==> config.mk <==
export PLATFORM = asap7
export DESIGN_NAME = m3_key_cmd_conditioner
export DESIGN_NICKNAME = d
export VERILOG_FILES = /design/src/rtl/m3_key_pkg.sv /design/src/rtl/m3_key_debounce_bit.sv /design/src/rtl/m3_key_cmd_conditioner.sv
export SDC_FILE = /design/constraint.sdc
export NUM_CORES = 1
export LEC_CHECK = 0
export BUFFER_PORTS_ARGS = -buffer_cell BUFx3_ASAP7_75t_R
export CAP_MARGIN = 20
export CORE_ASPECT_RATIO = 0.9
export CORE_MARGIN = 2
export CORE_UTILIZATION = 40
export CORNER = TC
export DETAILED_ROUTE_END_ITERATION = 16
export SETUP_SLACK_MARGIN = 5.0
export SLEW_MARGIN = 20
export SYNTH_ARGS = -nofsm -noshare
export SYNTH_HDL_FRONTEND = slang
export SYNTH_SLANG_ARGS = --single-unit
==> constraint.sdc <==
# times in ps, capacitances in fF
create_clock -name clkI -period 380 [get_ports clkI]
set_clock_uncertainty 20 [all_clocks]
set_input_delay 19 -clock clkI [delete_from_list [all_inputs] [get_ports clkI]]
set_output_delay 19 -clock clkI [all_outputs]
set_load 3 [all_outputs]
==> src/rtl/m3_key_pkg.sv <==
// Shared key indices, repeat-FSM state type and counter sizing helper
// for the motor-command key conditioner.
package m3_key_pkg;

  localparam int KEY_START      = 0;
  localparam int KEY_FORCE_STOP = 1;
  localparam int KEY_INV_ROTATE = 2;
  localparam int KEY_SPD_DEC    = 3;
  localparam int KEY_SPD_INC    = 4;
  localparam int KEY_PWR_INC    = 5;
  localparam int KEY_PWR_DEC    = 6;

  localparam int NUM_KEYS = 7;
  localparam int NUM_REP  = 4;

  typedef enum logic [1:0] {
    IDLE   = 2'd0,
    HOLD   = 2'd1,
    REPEAT = 2'd2
  } rep_state_t;

  // Counter width able to hold 0..maxVal-1, never narrower than one bit.
  function automatic int cntWidth(input int maxVal);
    return (maxVal > 1) ? $clog2(maxVal) : 1;
  endfunction

endpackage

==> src/rtl/m3_key_debounce_bit.sv <==
// One key lane: 2-FF synchronizer, sample-tick debounce counter and
// rising-edge (press) detect on the debounced state.
module m3_key_debounce_bit
  import m3_key_pkg::*;
#(
  parameter int DEB_CNT        = 3,
  parameter bit KEY_ACTIVE_LOW = 1'b1
) (
  input  logic clkI,
  input  logic rstI,
  input  logic keyRawI,
  input  logic sampleTick,
  output logic stateO,
  output logic pressO
);

  localparam int DW = cntWidth(DEB_CNT);
  localparam logic [DW-1:0] DEB_LAST = DW'(DEB_CNT - 1);

  logic          sync1Reg;
  logic          sync2Reg;
  logic          stateReg;
  logic          statePrevReg;
  logic [DW-1:0] debCntReg;
  logic          sample;

  assign sample = KEY_ACTIVE_LOW ? ~sync2Reg : sync2Reg;

  always_ff @(posedge clkI) begin
    if (rstI) begin
      sync1Reg     <= 1'b0;
      sync2Reg     <= 1'b0;
      stateReg     <= 1'b0;
      statePrevReg <= 1'b0;
      debCntReg    <= '0;
    end else begin
      sync1Reg     <= keyRawI;
      sync2Reg     <= sync1Reg;
      statePrevReg <= stateReg;
      if (sampleTick) begin
        if (sample == stateReg) begin
          debCntReg <= '0;
        end else if (debCntReg >= DEB_LAST) begin
          // DEB_CNT consecutive differing samples seen: accept the new level
          stateReg  <= ~stateReg;
          debCntReg <= '0;
        end else begin
          debCntReg <= debCntReg + 1'b1;
        end
      end
    end
  end

  assign stateO = stateReg;
  assign pressO = stateReg & ~statePrevReg;

endmodule

==> src/rtl/m3_key_cmd_conditioner.sv <==
// Key front end: prescaler, 7 debounced key lanes, INC/DEC auto-repeat FSMs,
// conflict/forceStop gating and registered command outputs.
module m3_key_cmd_conditioner
  import m3_key_pkg::*;
#(
  parameter int CLK_PER_SAMPLE = 10000,
  parameter int DEB_CNT        = 3,
  parameter int REP_DELAY      = 50,
  parameter int REP_RATE       = 10,
  parameter bit KEY_ACTIVE_LOW = 1'b1
) (
  input  logic       clkI,
  input  logic       rstI,
  input  logic [6:0] keyRawI,
  output logic       m3startO,
  output logic       m3forceStopO,
  output logic       m3invRotateO,
  output logic       m3speedDECo,
  output logic       m3speedINCo,
  output logic       m3powerINCo,
  output logic       m3powerDECo,
  output logic [6:0] keyStateO
);

  localparam int PW = cntWidth(CLK_PER_SAMPLE);
  localparam int RW = cntWidth((REP_DELAY > REP_RATE) ? REP_DELAY : REP_RATE);
  localparam logic [PW-1:0] PRE_LAST   = PW'(CLK_PER_SAMPLE - 1);
  localparam logic [RW-1:0] DELAY_LAST = RW'(REP_DELAY - 1);
  localparam logic [RW-1:0] RATE_LAST  = RW'(REP_RATE - 1);

  logic [PW-1:0]         preCntReg;
  logic                  sampleTick;
  logic [NUM_KEYS-1:0]   keyState;
  logic [NUM_KEYS-1:0]   keyPress;
  logic [NUM_REP-1:0]    repPulse;
  logic [NUM_REP-1:0]    cmdReg;
  logic                  forceStop;
  logic                  speedConflict;
  logic                  powerConflict;

  assign sampleTick = (preCntReg >= PRE_LAST);

  always_ff @(posedge clkI) begin
    if (rstI)            preCntReg <= '0;
    else if (sampleTick) preCntReg <= '0;
    else                 preCntReg <= preCntReg + 1'b1;
  end

  for (genvar gi = 0; gi < NUM_KEYS; gi++) begin : gDeb
    m3_key_debounce_bit #(
      .DEB_CNT       (DEB_CNT),
      .KEY_ACTIVE_LOW(KEY_ACTIVE_LOW)
    ) uDeb (
      .clkI      (clkI),
      .rstI      (rstI),
      .keyRawI   (keyRawI[gi]),
      .sampleTick(sampleTick),
      .stateO    (keyState[gi]),
      .pressO    (keyPress[gi])
    );
  end

  assign forceStop     = keyState[KEY_FORCE_STOP];
  assign speedConflict = keyState[KEY_SPD_DEC] & keyState[KEY_SPD_INC];
  assign powerConflict = keyState[KEY_PWR_INC] & keyState[KEY_PWR_DEC];

  // Lane gi serves key KEY_SPD_DEC+gi: speedDEC, speedINC, powerINC, powerDEC.
  for (genvar gi = 0; gi < NUM_REP; gi++) begin : gRep
    localparam int KI = KEY_SPD_DEC + gi;

    rep_state_t    stateReg, stateNext;
    logic [RW-1:0] repCntReg, repCntNext;
    logic          pulse;
    logic          forceIdle;

    assign forceIdle = forceStop | ((gi < 2) ? speedConflict : powerConflict);

    always_ff @(posedge clkI) begin
      if (rstI) begin
        stateReg  <= IDLE;
        repCntReg <= '0;
      end else begin
        stateReg  <= stateNext;
        repCntReg <= repCntNext;
      end
    end

    always_comb begin
      stateNext  = stateReg;
      repCntNext = repCntReg;
      pulse      = 1'b0;
      if (!keyState[KI] || forceIdle) begin
        stateNext  = IDLE;
        repCntNext = '0;
      end else begin
        case (stateReg)
          IDLE: begin
            if (keyPress[KI]) begin
              pulse      = 1'b1;
              stateNext  = HOLD;
              repCntNext = '0;
            end
          end
          HOLD: begin
            if (sampleTick) begin
              if (repCntReg >= DELAY_LAST) begin
                pulse      = 1'b1;
                stateNext  = REPEAT;
                repCntNext = '0;
              end else begin
                repCntNext = repCntReg + 1'b1;
              end
            end
          end
          REPEAT: begin
            if (sampleTick) begin
              if (repCntReg >= RATE_LAST) begin
                pulse      = 1'b1;
                repCntNext = '0;
              end else begin
                repCntNext = repCntReg + 1'b1;
              end
            end
          end
          default: begin
            stateNext  = IDLE;
            repCntNext = '0;
          end
        endcase
      end
    end

    assign repPulse[gi] = pulse;
  end

  always_ff @(posedge clkI) begin
    if (rstI) begin
      m3startO     <= 1'b0;
      m3forceStopO <= 1'b0;
      m3invRotateO <= 1'b0;
      cmdReg       <= '0;
    end else begin
      m3startO     <= keyPress[KEY_START] & ~forceStop;
      m3forceStopO <= forceStop;
      if (keyPress[KEY_INV_ROTATE]) m3invRotateO <= ~m3invRotateO;
      cmdReg       <= repPulse;
    end
  end

  assign m3speedDECo = cmdReg[0];
  assign m3speedINCo = cmdReg[1];
  assign m3powerINCo = cmdReg[2];
  assign m3powerDECo = cmdReg[3];
  assign keyStateO   = keyState;

endmodule
-- After elaboration in Yosys (flattened, before gate mapping)
Index checks and enable logic that the tools add are counted.
- bits in registers: 94
- bits in latches: 0
- RAM bits: 0
- ROM bits: 0
- input bits: 9
- logic and storage cells: 262
- memories kept: 0
- $add $sub $neg: 12
- $mul: 0
- divide/modulo/power cells: 0
- magnitude comparators: 16
- equality and inequality tests: 31
- shift operators: 0
- muxes and demuxes: 78
- bitwise logic cells: 43
- reduce and logical (&&, ||, !) cells: 32
- operators with widths (operator ; number):
    $mux 6 ; 20
    $pmux 6 s3 ; 4
    $mux 2 ; 26
    $reduce_and 3->1 ; 11
    $not 1->1 ; 32
    $add 6x1->6 const B ; 4
    $ge 6x4->1 const B ; 4
    $ge 6x6->1 const B ; 4
    $ne 2x1->1 const B ; 12
    $pmux 2 s3 ; 4
    $mux 1 ; 20
    $reduce_and 4->1 ; 4
    $add 14x1->14 const B ; 1
    $add 2x1->2 const B ; 7
    $ge 14x14->1 const B ; 1
    $ge 2x2->1 const B ; 7
    $pmux 1 s3 ; 4
    $reduce_or 2->1 ; 5
    $and 1x1->1 ; 9
    $eq 2x1->1 const B ; 4
    $eq 2x2->1 const B ; 4
    $logic_not 2->1 ; 4
    $ne 2x2->1 const B ; 4
    $eq 1x1->1 ; 7
    3 further kinds ; 10

-- Longest topological paths before layout
Gate-level depths: netlist (run 1).
- depth in word-level cells: 4
- mapped depth: 7
- mapped depth without buffers: 5

-- Modules after synthesis
A second synthesis (run 1) with hierarchy kept.
- cell total of the unflattened synthesis: 530
- area, all modules: 67.258 µm²
- modules (own cells, without submodules) (module ; instances ; cells each ; area each (µm²) ; sequential area each (µm²)):
    m3_key_cmd_conditioner ; 1 ; 369 ; 44.294 ; 15.455
    m3_key_debounce_bit ; 7 ; 23 ; 3.280 ; 1.750

-- Worst setup path before layout (run 1)
No wires, ideal clock.
- path type: register to register
- from: register preCntReg[0]
- to: register gDeb[3].uDeb.debCntReg[0]
- library setup time: 17.9 ps
- arrival: 271.0 ps
- required time: 342.1 ps
- slack: 71.1 ps
- cell stages (with the launch flop): 7
- clock period less this slack: 308.9 ps
- cells stage by stage: DFFHQNx1 > OR4x2 > NAND3x2 > AND2x4 > BUFx2 > AND4x1 > OA21x2
- cells in the longest elaborated chain, start to end: 1
- ends and longest elaborated chain (element ; RTL line ; source):
    start, declared ; m3_key_cmd_conditioner.sv:31 ; logic [PW-1:0] preCntReg;
    start signal, assigned ; m3_key_cmd_conditioner.sv:46 ; else preCntReg <= preCntReg + 1'b1;
    $ge 14x14->1 ; m3_key_cmd_conditioner.sv:41 ; assign sampleTick = (preCntReg >= PRE_LAST);
    end signal, assigned ; m3_key_debounce_bit.sv:48 ; debCntReg <= debCntReg + 1'b1;
    end, declared ; m3_key_debounce_bit.sv:24 ; logic [DW-1:0] debCntReg;
No other way between the ends.
A chain may end at the register's enable or synchronous reset.

-- Worst setup path in the final report (run 1)
- from: register preCntReg[0]
- to: register gRep[0].repCntReg[5]
- cells in the longest elaborated chain, start to end: 3
- elaborated cells between the ends (all ways): 4
- ends and longest elaborated chain (element ; RTL line ; source):
    $ge 14x14->1 * ; m3_key_cmd_conditioner.sv:41 ;
    $ne 2x1->1 (no source line) ; n/a ;
    $reduce_and 3->1 (no source line) * ; n/a ;
    end signal, assigned ; m3_key_cmd_conditioner.sv:84 ; repCntReg <= repCntNext;
    end, declared ; m3_key_cmd_conditioner.sv:72 ; logic [RW-1:0] repCntReg, repCntNext;
Every way passes the cells marked *; elsewhere a longest branch is shown, timed or not.

==> flow_summary.toml, run 1 <==
[drt]
drtIter0Drc = 115
routedWlPerCell_um = 1.85
drtPass1Iterations = 4
ant_nets = 0
drc = 0
via_per_inst = 7.17
num_vias = 4785
wirelength_um = 1230

[outcome]
status = "completed"

[synthesis]
avgSynthCellArea_sq_um = 0.131
synth_comb_area_leader = "simple AND/OR/NAND/NOR gates"
synth_cells = 529
yosys.area_share.simple_pct = 28.9
synthesis.nets = 538
synth-compound-area-share_pct = 21.7
synth-seq-area-share_pct = 39.6
synth_warnings = 1
synth_area_sq_um = 69.1
yosysUniqueCellTypes = 35
synth_xor_area_share_pct = 2.78
synth_adder_area_share_pct = 0
synth-seq-cells = 94

[worst_setup_path]
cpPeakStageDelay_ps = 76
cp_num_buf_inv = 0
crit_chain = "OR4x2 -> AND3x1 -> OA21x2 -> OR5x1 -> AOI221x1"
critPathKind = "flip-flop to flip-flop"
cp.depth = 5
cp-end-kind = "flip-flop"
cp_top_family = "simple AND/OR/NAND/NOR gates"
worstReg2RegStart = "preCntReg[0]"
start_kind = "flip-flop"
r2r-end = "gRep[0].repCntReg[5]"
slowest_stage = "DFFHQNx1"
r2r_slack_ps = 46
crit_arrival_ps = 366
crit_required_ps = 412
reg2reg_depth = 5
worstPathMaxFanout = 7

[global_route]
grt_max_degree = 29
track_usage_pct = 5.16
grt-ovfl-total = 0
grt_pass1_vias = 4400
grt_pass1_wl_um = 2020

[worst_hold_path]
hold_path_depth = 6
holdCritStartpoint = "keyRawI[5]"
holdCritPathClass = "input port to flip-flop"
min_delay_worst_endpoint = "gDeb[5].uDeb.sync1Reg"

[clock_network]
htreeDepth = 3
clkTransAtPathRegs_ps = 33
clock_latency_ps = 69
cts_buffers = 9
cts_tree = "done"
cts_root_buf = "BUFx4"
ctsResizeCount = 0
cts_buffer_depth = 2
cts_sinks = 94

[floorplanning]
die_h_um = 16.5
coreArea_sq_um = 167
initial_core_util_pct = 41.3
num_rows = 45
dieArea_sq_um = 294
dieWidth_um = 17.9
io_pins = 23

[timing]
setup_violations = 0
grt_setup_unrepaired = "no"
slew_violations = 0
fmax_mhz = 2990
maxSlewHeadroom_pct = 70.8
min_period_over_period_pct = 87.9
worstMarginPinSlew_ps = 93.3
fin_setup_tns_ps = 0
hold_viol_final = 0
min_period_ps = 334

[pwr]
p_leak_nw = 70.8
p_per_area_nw_per_um2 = 6630
irDropWorstVdd_v = 0.00238
p_total_w = 0.000509

[placement]
port_buffers = 22
place_congestion = 0.539
dp_hpwl_um = 860

[final_layout]
nets = 581
syn_to_final_growth_pct = 11.1
fillers = 819
insertedDiodeCount = 0
drive_above_1_share_pct = 29.3

[flow_run]
maxCapViolations = 0
## layout by cell type (no fill, tap or decap), drive strengths merged
cell / count
OA221: 1
AO32: 10
OR2: 8
NOR3: 1
AO31: 5
NAND2: 16
OAI21: 7
INV: 72
BUF: 68
AND2: 29
OA21: 20
DFFHQN: 94
NAND3: 1
AND5: 5
AO22: 7
OR5: 4
OA211: 10
OA31: 6
AOI221: 3
XOR2: 11
CKINVDC: 1
NOR2: 35
XNOR2: 1
AO221: 10
AOI211: 2
AND4: 31
AO21: 17
OR4: 14
AND3: 40
AOI21: 18
OR3: 29
AO33: 1
## synthesized netlist by cell type
master | number | share of area [%]
DFFHQNx1 | 94 | 40
INVx1 | 67 | 4.2
AND3x1 | 40 | 5.1
NOR2x1 | 35 | 4.4
AND4x1 | 31 | 4.6
OR3x1 | 29 | 3.7
AND2x2 | 28 | 3.5
BUFx2 | 23 | 2.4
OA21x2 | 20 | 3.0
AOI21x1 | 18 | 3.0
AO21x1 | 17 | 2.2
NAND2x1 | 15 | 1.9
OR4x1 | 13 | 1.9
XOR2x2 | 11 | 2.6
AO221x1 | 10 | 2.1
AO32x1 | 10 | 1.7
OA211x2 | 10 | 1.7
OR2x2 | 8 | 1.0
AO22x1 | 7 | 1.3
OAI21x1 | 7 | 1.2
OA31x2 | 6 | 1.9
AND5x1 | 5 | 0.84
AO31x2 | 5 | 1.7
OR5x1 | 4 | 0.67
AOI221x1 | 3 | 0.89
BUFx3 | 3 | 0.38
AOI211x1 | 2 | 0.51
AND2x4 | 1 | 0.21
AO33x2 | 1 | 0.21
NAND2x2 | 1 | 0.21
NAND3x2 | 1 | 0.42
NOR3x1 | 1 | 0.23
OA221x2 | 1 | 0.34
OR4x2 | 1 | 0.17
XNOR2x2 | 1 | 0.23
## state kept, by name, indices dropped and copies added, names as in the netlist
name                    cells
m3forceStopO                1
gRep.stateReg               8
cmdReg                      4
gDeb.uDeb.sync2Reg          7
gRep.repCntReg             24
gDeb.uDeb.stateO            7
m3invRotateO                1
gDeb.uDeb.debCntReg        14
preCntReg                  14
m3startO                    1
gDeb.uDeb.sync1Reg          7
gDeb.uDeb.statePrevReg      6
## layout make-up
type,instances,area [sq um],area share [%]
Clock inverter,6,0.904,1.18
Timing Repair Buffer,58,4.69,6.11
Inverter,67,2.93,3.82
Clock buffer,10,1.36,1.77
Multi-Input combinational cell,342,36.9,48.0
Tap cell,90,2.62,3.42
Sequential cell,94,27.4,35.7
## worst register-to-register path, stage delays in order (launching register included)
cell and delay [ps]:
DFFHQNx1 76, OR4x2 65, AND3x1 50, OA21x2 43
OR5x1 48, AOI221x1 17
## worst max-delay path by stage
stage | from | endpoint | slack (ps)
6_report | preCntReg[0] | gRep[0].repCntReg[5] | 46
5_1_grt | preCntReg[0] | gRep[3].repCntReg[5] | 37
4_1_cts | preCntReg[0] | gRep[1].repCntReg[5] | 47
3_5_place_dp | preCntReg[0] | gRep[1].repCntReg[5] | 51
3_3_place_gp | preCntReg[0] | gRep[1].repCntReg[5] | 56
2_1_floorplan | preCntReg[0] | gDeb[3].uDeb.debCntReg[0] | 71
## report_power, final
| part | switching, W | internal, W | leakage, nW |
|---|---|---|---|
| clock | 0.000117 | 0.0000807 | 2.70 |
| combinational | 0.00000719 | 0.00000985 | 47.4 |
| sequential | 0.00000232 | 0.000293 | 20.7 |
## layer usage
layer  track usage [%]  share of wire, %  wire [um]  vias to the layer above
M6                   0                 0          0                        0
M1                   -                 -          -                     1968
M5                1.20               1.5         18                        0
M4                1.85               6.4         79                       24
M3                10.4                49        605                      175
M2                11.5                43        528                     2618
M7                   0                 0          0                        -
## stage by stage
stage / cells / hold slack (ps) / worst slack (ps) / util [%] / cell area, sq um
6_report: 667 / 9.17 / 45.9 / 45.9 / 76.8
5_1_grt: 667 / 6.02 / 36.9 / 45.9 / 76.8
4_1_cts: 667 / 7.04 / 46.6 / 45.9 / 76.8
3_5_place_dp: 621 / 20.5 / 51.3 / 43.2 / 72.3
3_3_place_gp: 621 / 20.5 / 56.0 / 43.2 / 72.3
2_1_floorplan: 529 / 5.05 / 71.1 / - / 69.1
## kinds of logic after synthesis
kind of cell,count (synthesis)
flops,94
xor+xnor,12
buf+inv,93
compound gates,117
simple gates,213
## what timing repair did
| item | in CTS | in global routing |
|---|---|---|
| setup buffers | 0 | 0 |
| endpoints found under the hold margin | 36 | 0 |
| hold buffers | 30 | 0 |
No activity file was read; power rests on OpenSTA's default activity.
==> inputs of run 2 (changes only) <==
BUFFER_PORTS_ARGS = -buffer_cell BUFx4_ASAP7_75t_R   (was -buffer_cell BUFx3_ASAP7_75t_R)
==> run 2 against run 1 <==
Compared with the run above: combinational power is essentially flat; register-to-register slack is essentially flat; utilization shrank 0.061 points; critical endpoint is now gRep[1].repCntReg[5].
==> flow_summary.toml, run 2 (synthesized netlist as in run 1, its figures left out) <==
[global_route]
grt-ovfl-total = 0
grt_max_degree = 29
grt_pass1_vias = 4557
track_usage_pct = 5.19
grt_pass1_wl_um = 2030

[drt]
num_vias = 4813
drtIter0Drc = 119
wirelength_um = 1220
drc = 0
ant_nets = 0
drtPass1Iterations = 4
via_per_inst = 7.23
routedWlPerCell_um = 1.83

[final_layout]
layout.cells.non_filler = 666
nets = 580
largest_register = "gRep.repCntReg"
final_area_sq_um = 76.7
fin_util_pct = 45.8
drive_above_1_share_pct = 29.2
top_regs = "gRep.repCntReg (24), gDeb.uDeb.debCntReg (14), preCntReg (14)"
insertedDiodeCount = 0
layout_commonest_cell = "DFFHQNx1"
largest_reg_flops = 24
syn_to_final_growth_pct = 10.9
final_cell_mix = "94 x DFFHQNx1, 67 x INVx1, 40 x AND3x1, 35 x NOR2x1"

[worst_setup_path]
reg2reg_depth = 5
crit_arrival_ps = 366
worstReg2RegStart = "preCntReg[0]"
startpoint = "preCntReg[0]"
r2r-end = "gRep[1].repCntReg[5]"
r2r_slack_ps = 47
crit_path_end = "gRep[1].repCntReg[5]"
crit_required_ps = 413
worstPathMaxFanout = 7
cp-end-kind = "flip-flop"
start_kind = "flip-flop"
critPathKind = "flip-flop to flip-flop"

[clock_network]
cts_tree = "done"
cts_root_buf = "BUFx4"
clock_latency_ps = 70
cts_sinks = 94
cts_buffers = 9
ctsResizeCount = 0
cts_buffer_depth = 2
clkTransAtPathRegs_ps = 32
htreeDepth = 3
cts_setup_buffers = 0

[timing]
worstMarginPinSlew_ps = 96.9
fmax_mhz = 3000
setup_violations = 0
grt_setup_unrepaired = "no"
maxSlewHeadroom_pct = 69.7
min_period_over_period_pct = 87.6
min_period_ps = 333
slew_violations = 0
fin_setup_tns_ps = 0
hold_viol_final = 0

[floorplanning]
io_pins = 23
die_h_um = 16.5
dieArea_sq_um = 294
initial_core_util_pct = 41.3
coreArea_sq_um = 167
num_rows = 45
dieWidth_um = 17.9

[pwr]
irDropWorstVdd_v = 0.00237
p_per_area_nw_per_um2 = 6330
p_leak_nw = 70.7

[outcome]
status = "completed"

[worst_hold_path]
holdCritStartpoint = "keyRawI[4]"
holdCritPathClass = "input port to flip-flop"

[flow_run]
maxCapViolations = 0

[placement]
place_congestion = 0.540
dp.cells = 621
port_buffers = 22
dp_hpwl_um = 854
dpl_cell_area_sq_um = 72.7
run 2: changes by cell type in the layout (fill, tap and decap cells not counted), sizes merged:
cell,change
INV,+1
BUF,-2
run 2: critical path, cell delays in order, from the launching register on:
cell	delay, ps
DFFHQNx1	75
OR4x2	65
AND3x1	48
OA21x2	41
OR5x1	48
AOI221x1	17
run 2: routing by layer:
| metal | track usage [%] | up-vias | routed length, um |
|---|---|---|---|
| M7 | 0 | - | 0 |
| M1 | - | 1966 | - |
| M6 | 0 | 0 | 0 |
| M4 | 1.94 | 26 | 95 |
| M2 | 11.1 | 2601 | 486 |
| M5 | 1.26 | 0 | 23 |
| M3 | 10.8 | 220 | 614 |
run 2: report_power, final:
| group | leakage [nW] | switching, W | total, W | internal (W) |
|---|---|---|---|---|
| Sequential | 20.7 | 0.00000228 | 0.000295 | 0.000293 |
| Clock | 2.09 | 0.000117 | 0.000173 | 0.0000561 |
| Combinational | 47.9 | 0.00000713 | 0.0000172 | 0.0000100 |
| Total | 70.7 | 0.000126 | 0.000485 | 0.000359 |
run 2: repair_timing:
| action | in CTS | in global routing |
|---|---|---|
| hold endpoints to repair | 36 | 2 |
| hold buffers | 27 | 2 |
| setup endpoints to repair | 0 | 0 |
run 2: how the worst min path moves through the flow:
stage | end | slack (ps) | cells past startpoint
floorplan | gDeb[0].uDeb.sync1Reg | 5 | 1
global placement | gDeb[4].uDeb.sync2Reg | 29 | 1
detailed placement | gDeb[0].uDeb.sync2Reg | 30 | 1
CTS | gDeb[5].uDeb.sync1Reg | 0.002 | 5
global route | gDeb[4].uDeb.sync1Reg | 2 | 5
finish | gDeb[4].uDeb.sync1Reg | 4 | 5
run 2: area by class of cell:
cell class / instances / area, sq um
fill: 827 / 90.6
multi-input combinational: 342 / 36.9
sequential: 94 / 27.4
timing repair buffer: 57 / 4.94
inverter: 67 / 2.93
tap: 90 / 2.62
clock inverter: 7 / 0.991
clock buffer: 9 / 0.919
run 2: stage by stage:
stage                     power [W]  hold slack [ps]  setup slack [ps]
after floorplan            0.000317             5.05              71.1
after global placement     0.000320             29.1              55.0
after detailed placement   0.000320             29.6              52.1
after CTS                  0.000488          0.00187              45.5
after global routing       0.000499             1.55              35.2
final                      0.000485             4.30              47.0
==> inputs of run 3 (changes only) <==
clock period = 280 ps   (was 380 ps; I/O delays follow)
==> run 3 against run 2 <==
Compared with the run above: the run now ends with negative setup slack unresolved; largest power group unchanged; sequential power grew 36%; count of clock-buffer cells in the layout rose by 2; clock power rose by 36%; register-to-register slack worse by 57 ps; critical path depth is 1 higher; final area grew 9.3%; critical path type unchanged.
==> flow_summary.toml, run 3 (synthesized netlist as in run 1, its figures left out) <==
[worst_hold_path]
holdCritStartpoint = "rstI"
holdCritPathClass = "input port to flip-flop"
min_delay_worst_endpoint = "gDeb[2].uDeb.debCntReg[1]"
hold_path_depth = 5

[timing]
min_period_over_period_pct = 104
grt_setup_unrepaired = "yes"
hold_viol_final = 0
whs_ps = 4.95
setup_slack_ps = -9.92
worstMarginPinSlew_ps = 89.9
fin_setup_tns_ps = -220
setup_violations = 38
maxSlewHeadroom_pct = 71.9
fmax_mhz = 3450
min_period_ps = 290
slew_violations = 0

[drt]
drc = 0
routedWlPerCell_um = 1.83
via_per_inst = 7.01
wl_m3_um = 678
wl_m4_um = 103
ant_nets = 0
drtIter0Drc = 132
wirelength_um = 1360
num_vias = 5185
wl_m2_um = 558
drtPass1Iterations = 4

[placement]
dpl_cell_area_sq_um = 78.4
port_buffers = 22
dp_hpwl_um = 967
pre_cts_ws_ps = -16.5
place_congestion = 0.562

[worst_setup_path]
startpoint = "preCntReg[0]"
critPathKind = "flip-flop to flip-flop"
cp-end-kind = "flip-flop"
worstReg2RegStart = "preCntReg[0]"
r2r-end = "gDeb[3].uDeb.debCntReg[1]"
worstPathMaxFanout = 7
crit_arrival_ps = 322
crit_required_ps = 313
start_kind = "flip-flop"
r2r_slack_ps = -10
reg2reg_depth = 6

[global_route]
m3_usage_pct = 11.9
grt_max_degree = 29
grt_pass1_wl_um = 2220
track_usage_pct = 5.70
grt-ovfl-total = 0
grt-busiest-layer = "M2"
grt_pass1_vias = 4933
m4_usage_pct = 2.31
use_m2_pct = 12.3

[floorplanning]
dieArea_sq_um = 294
coreArea_sq_um = 167
num_rows = 45
dieWidth_um = 17.9
die_h_um = 16.5
initial_core_util_pct = 41.3
io_pins = 23

[pwr]
p_per_area_nw_per_um2 = 7900
irDropWorstVdd_v = 0.00281
internal_power_w = 0.000503
pwr-share-seq_pct = 60.4
clkPwrFrac_pct = 35.5
combPwrFrac_pct = 4.1
power.net_switching_w = 0.000159
p_total_w = 0.000662
netSwitchingFraction_pct = 24.0
p_leak_nw = 87.3

[final_layout]
layout_commonest_cell = "DFFHQNx1"
fillers = 814
nets = 654
syn_to_final_growth_pct = 21.2
largest_reg_flops = 24
final_cell_mix = "94 x DFFHQNx1, 73 x BUFx3, 67 x INVx1, 38 x AND3x1, 35 x NOR2x1"
final_area_sq_um = 83.8
top_regs = "gRep.repCntReg (24), gDeb.uDeb.debCntReg (14), preCntReg (14)"
largest_register = "gRep.repCntReg"
insertedDiodeCount = 0
drive_above_1_share_pct = 38.5

[outcome]
violations = "negative setup slack"
status = "complete, but fails checks"

[clock_network]
cts_buffers = 9
cts_buffer_depth = 2
cts_root_buf = "BUFx4"
cts_sinks = 94
clock_latency_ps = 69
cts_tree = "done"
clkTransAtPathRegs_ps = 32
htreeDepth = 3

[flow_run]
maxCapViolations = 0
[run 3: cell types whose count changed in the layout (fill, tap and decap cells not counted), sizes merged]
cell,before,now
BUF,66,141
AND2,29,30
INV,73,71
[run 3: power groups by stage]
stage	Clock, W	Combinational [W]	Sequential [W]
final	0.000235	0.0000270	0.000400
after global routing	0.000250	0.0000282	0.000400
after CTS	0.000239	0.0000266	0.000400
after detailed placement	0	0.0000198	0.000417
after global placement	0	0.0000197	0.000417
after floorplan	0	0.0000130	0.000418
[run 3: cell type report]
cell class / count / area, sq um / area share, %
well taps: 90 / 2.62 / 3.13
inverters: 67 / 2.93 / 3.50
clock inverters: 5 / 0.685 / 0.818
clock buffers: 11 / 1.24 / 1.48
flip-flops and latches: 94 / 27.4 / 32.7
multi-input cells: 343 / 37.4 / 44.6
repair buffers: 130 / 11.5 / 13.8
[run 3: how the worst max path moves through the flow]
stage                                            to  slack [ps]  cells after the start
final                     gDeb[3].uDeb.debCntReg[1]         -10                      6
after global routing           gRep[1].repCntReg[5]         -18                      5
after CTS                      gRep[2].repCntReg[1]         -10                      7
after detailed placement               preCntReg[8]         -17                      5
after global placement                 preCntReg[8]         -13                      5
after floorplan                gRep[1].repCntReg[5]         -23                      6
[run 3: through the flow]
| step | utilization (%) | cells |
|---|---|---|
| detailed placement | 46.8 | 685 |
| finish | 50.1 | 740 |
| floorplan | - | 529 |
| CTS | 49.8 | 738 |
| global route | 50.1 | 740 |
| global placement | 46.8 | 685 |
[run 3: critical path, stage by stage (launching register included)]
cell and delay [ps]:
DFFHQNx1 62, OR4x2 59, NAND3x2 29, NAND2x2 22, BUFx6f 28, OR4x1 40, AOI21x1 13
[run 3: what timing repair did]
action | 4_1_cts | 5_1_grt
setup endpoints to repair | 49 | 65
gates resized for setup | 10 | 6
cloned | 2 | 1
endpoints found under the hold margin | 48 | 0
setup buffers | 5 | 1
pin swaps | 23 | 13
hold buffers | 30 | 0
[run 3: routing by layer]
metal / part of all wire (%) / vias up
M7: 0 / -
M6: 0 / 0
M5: 1.2 / 0
M4: 7.6 / 16
M3: 50 / 211
M2: 41 / 2844
M1: - / 2114
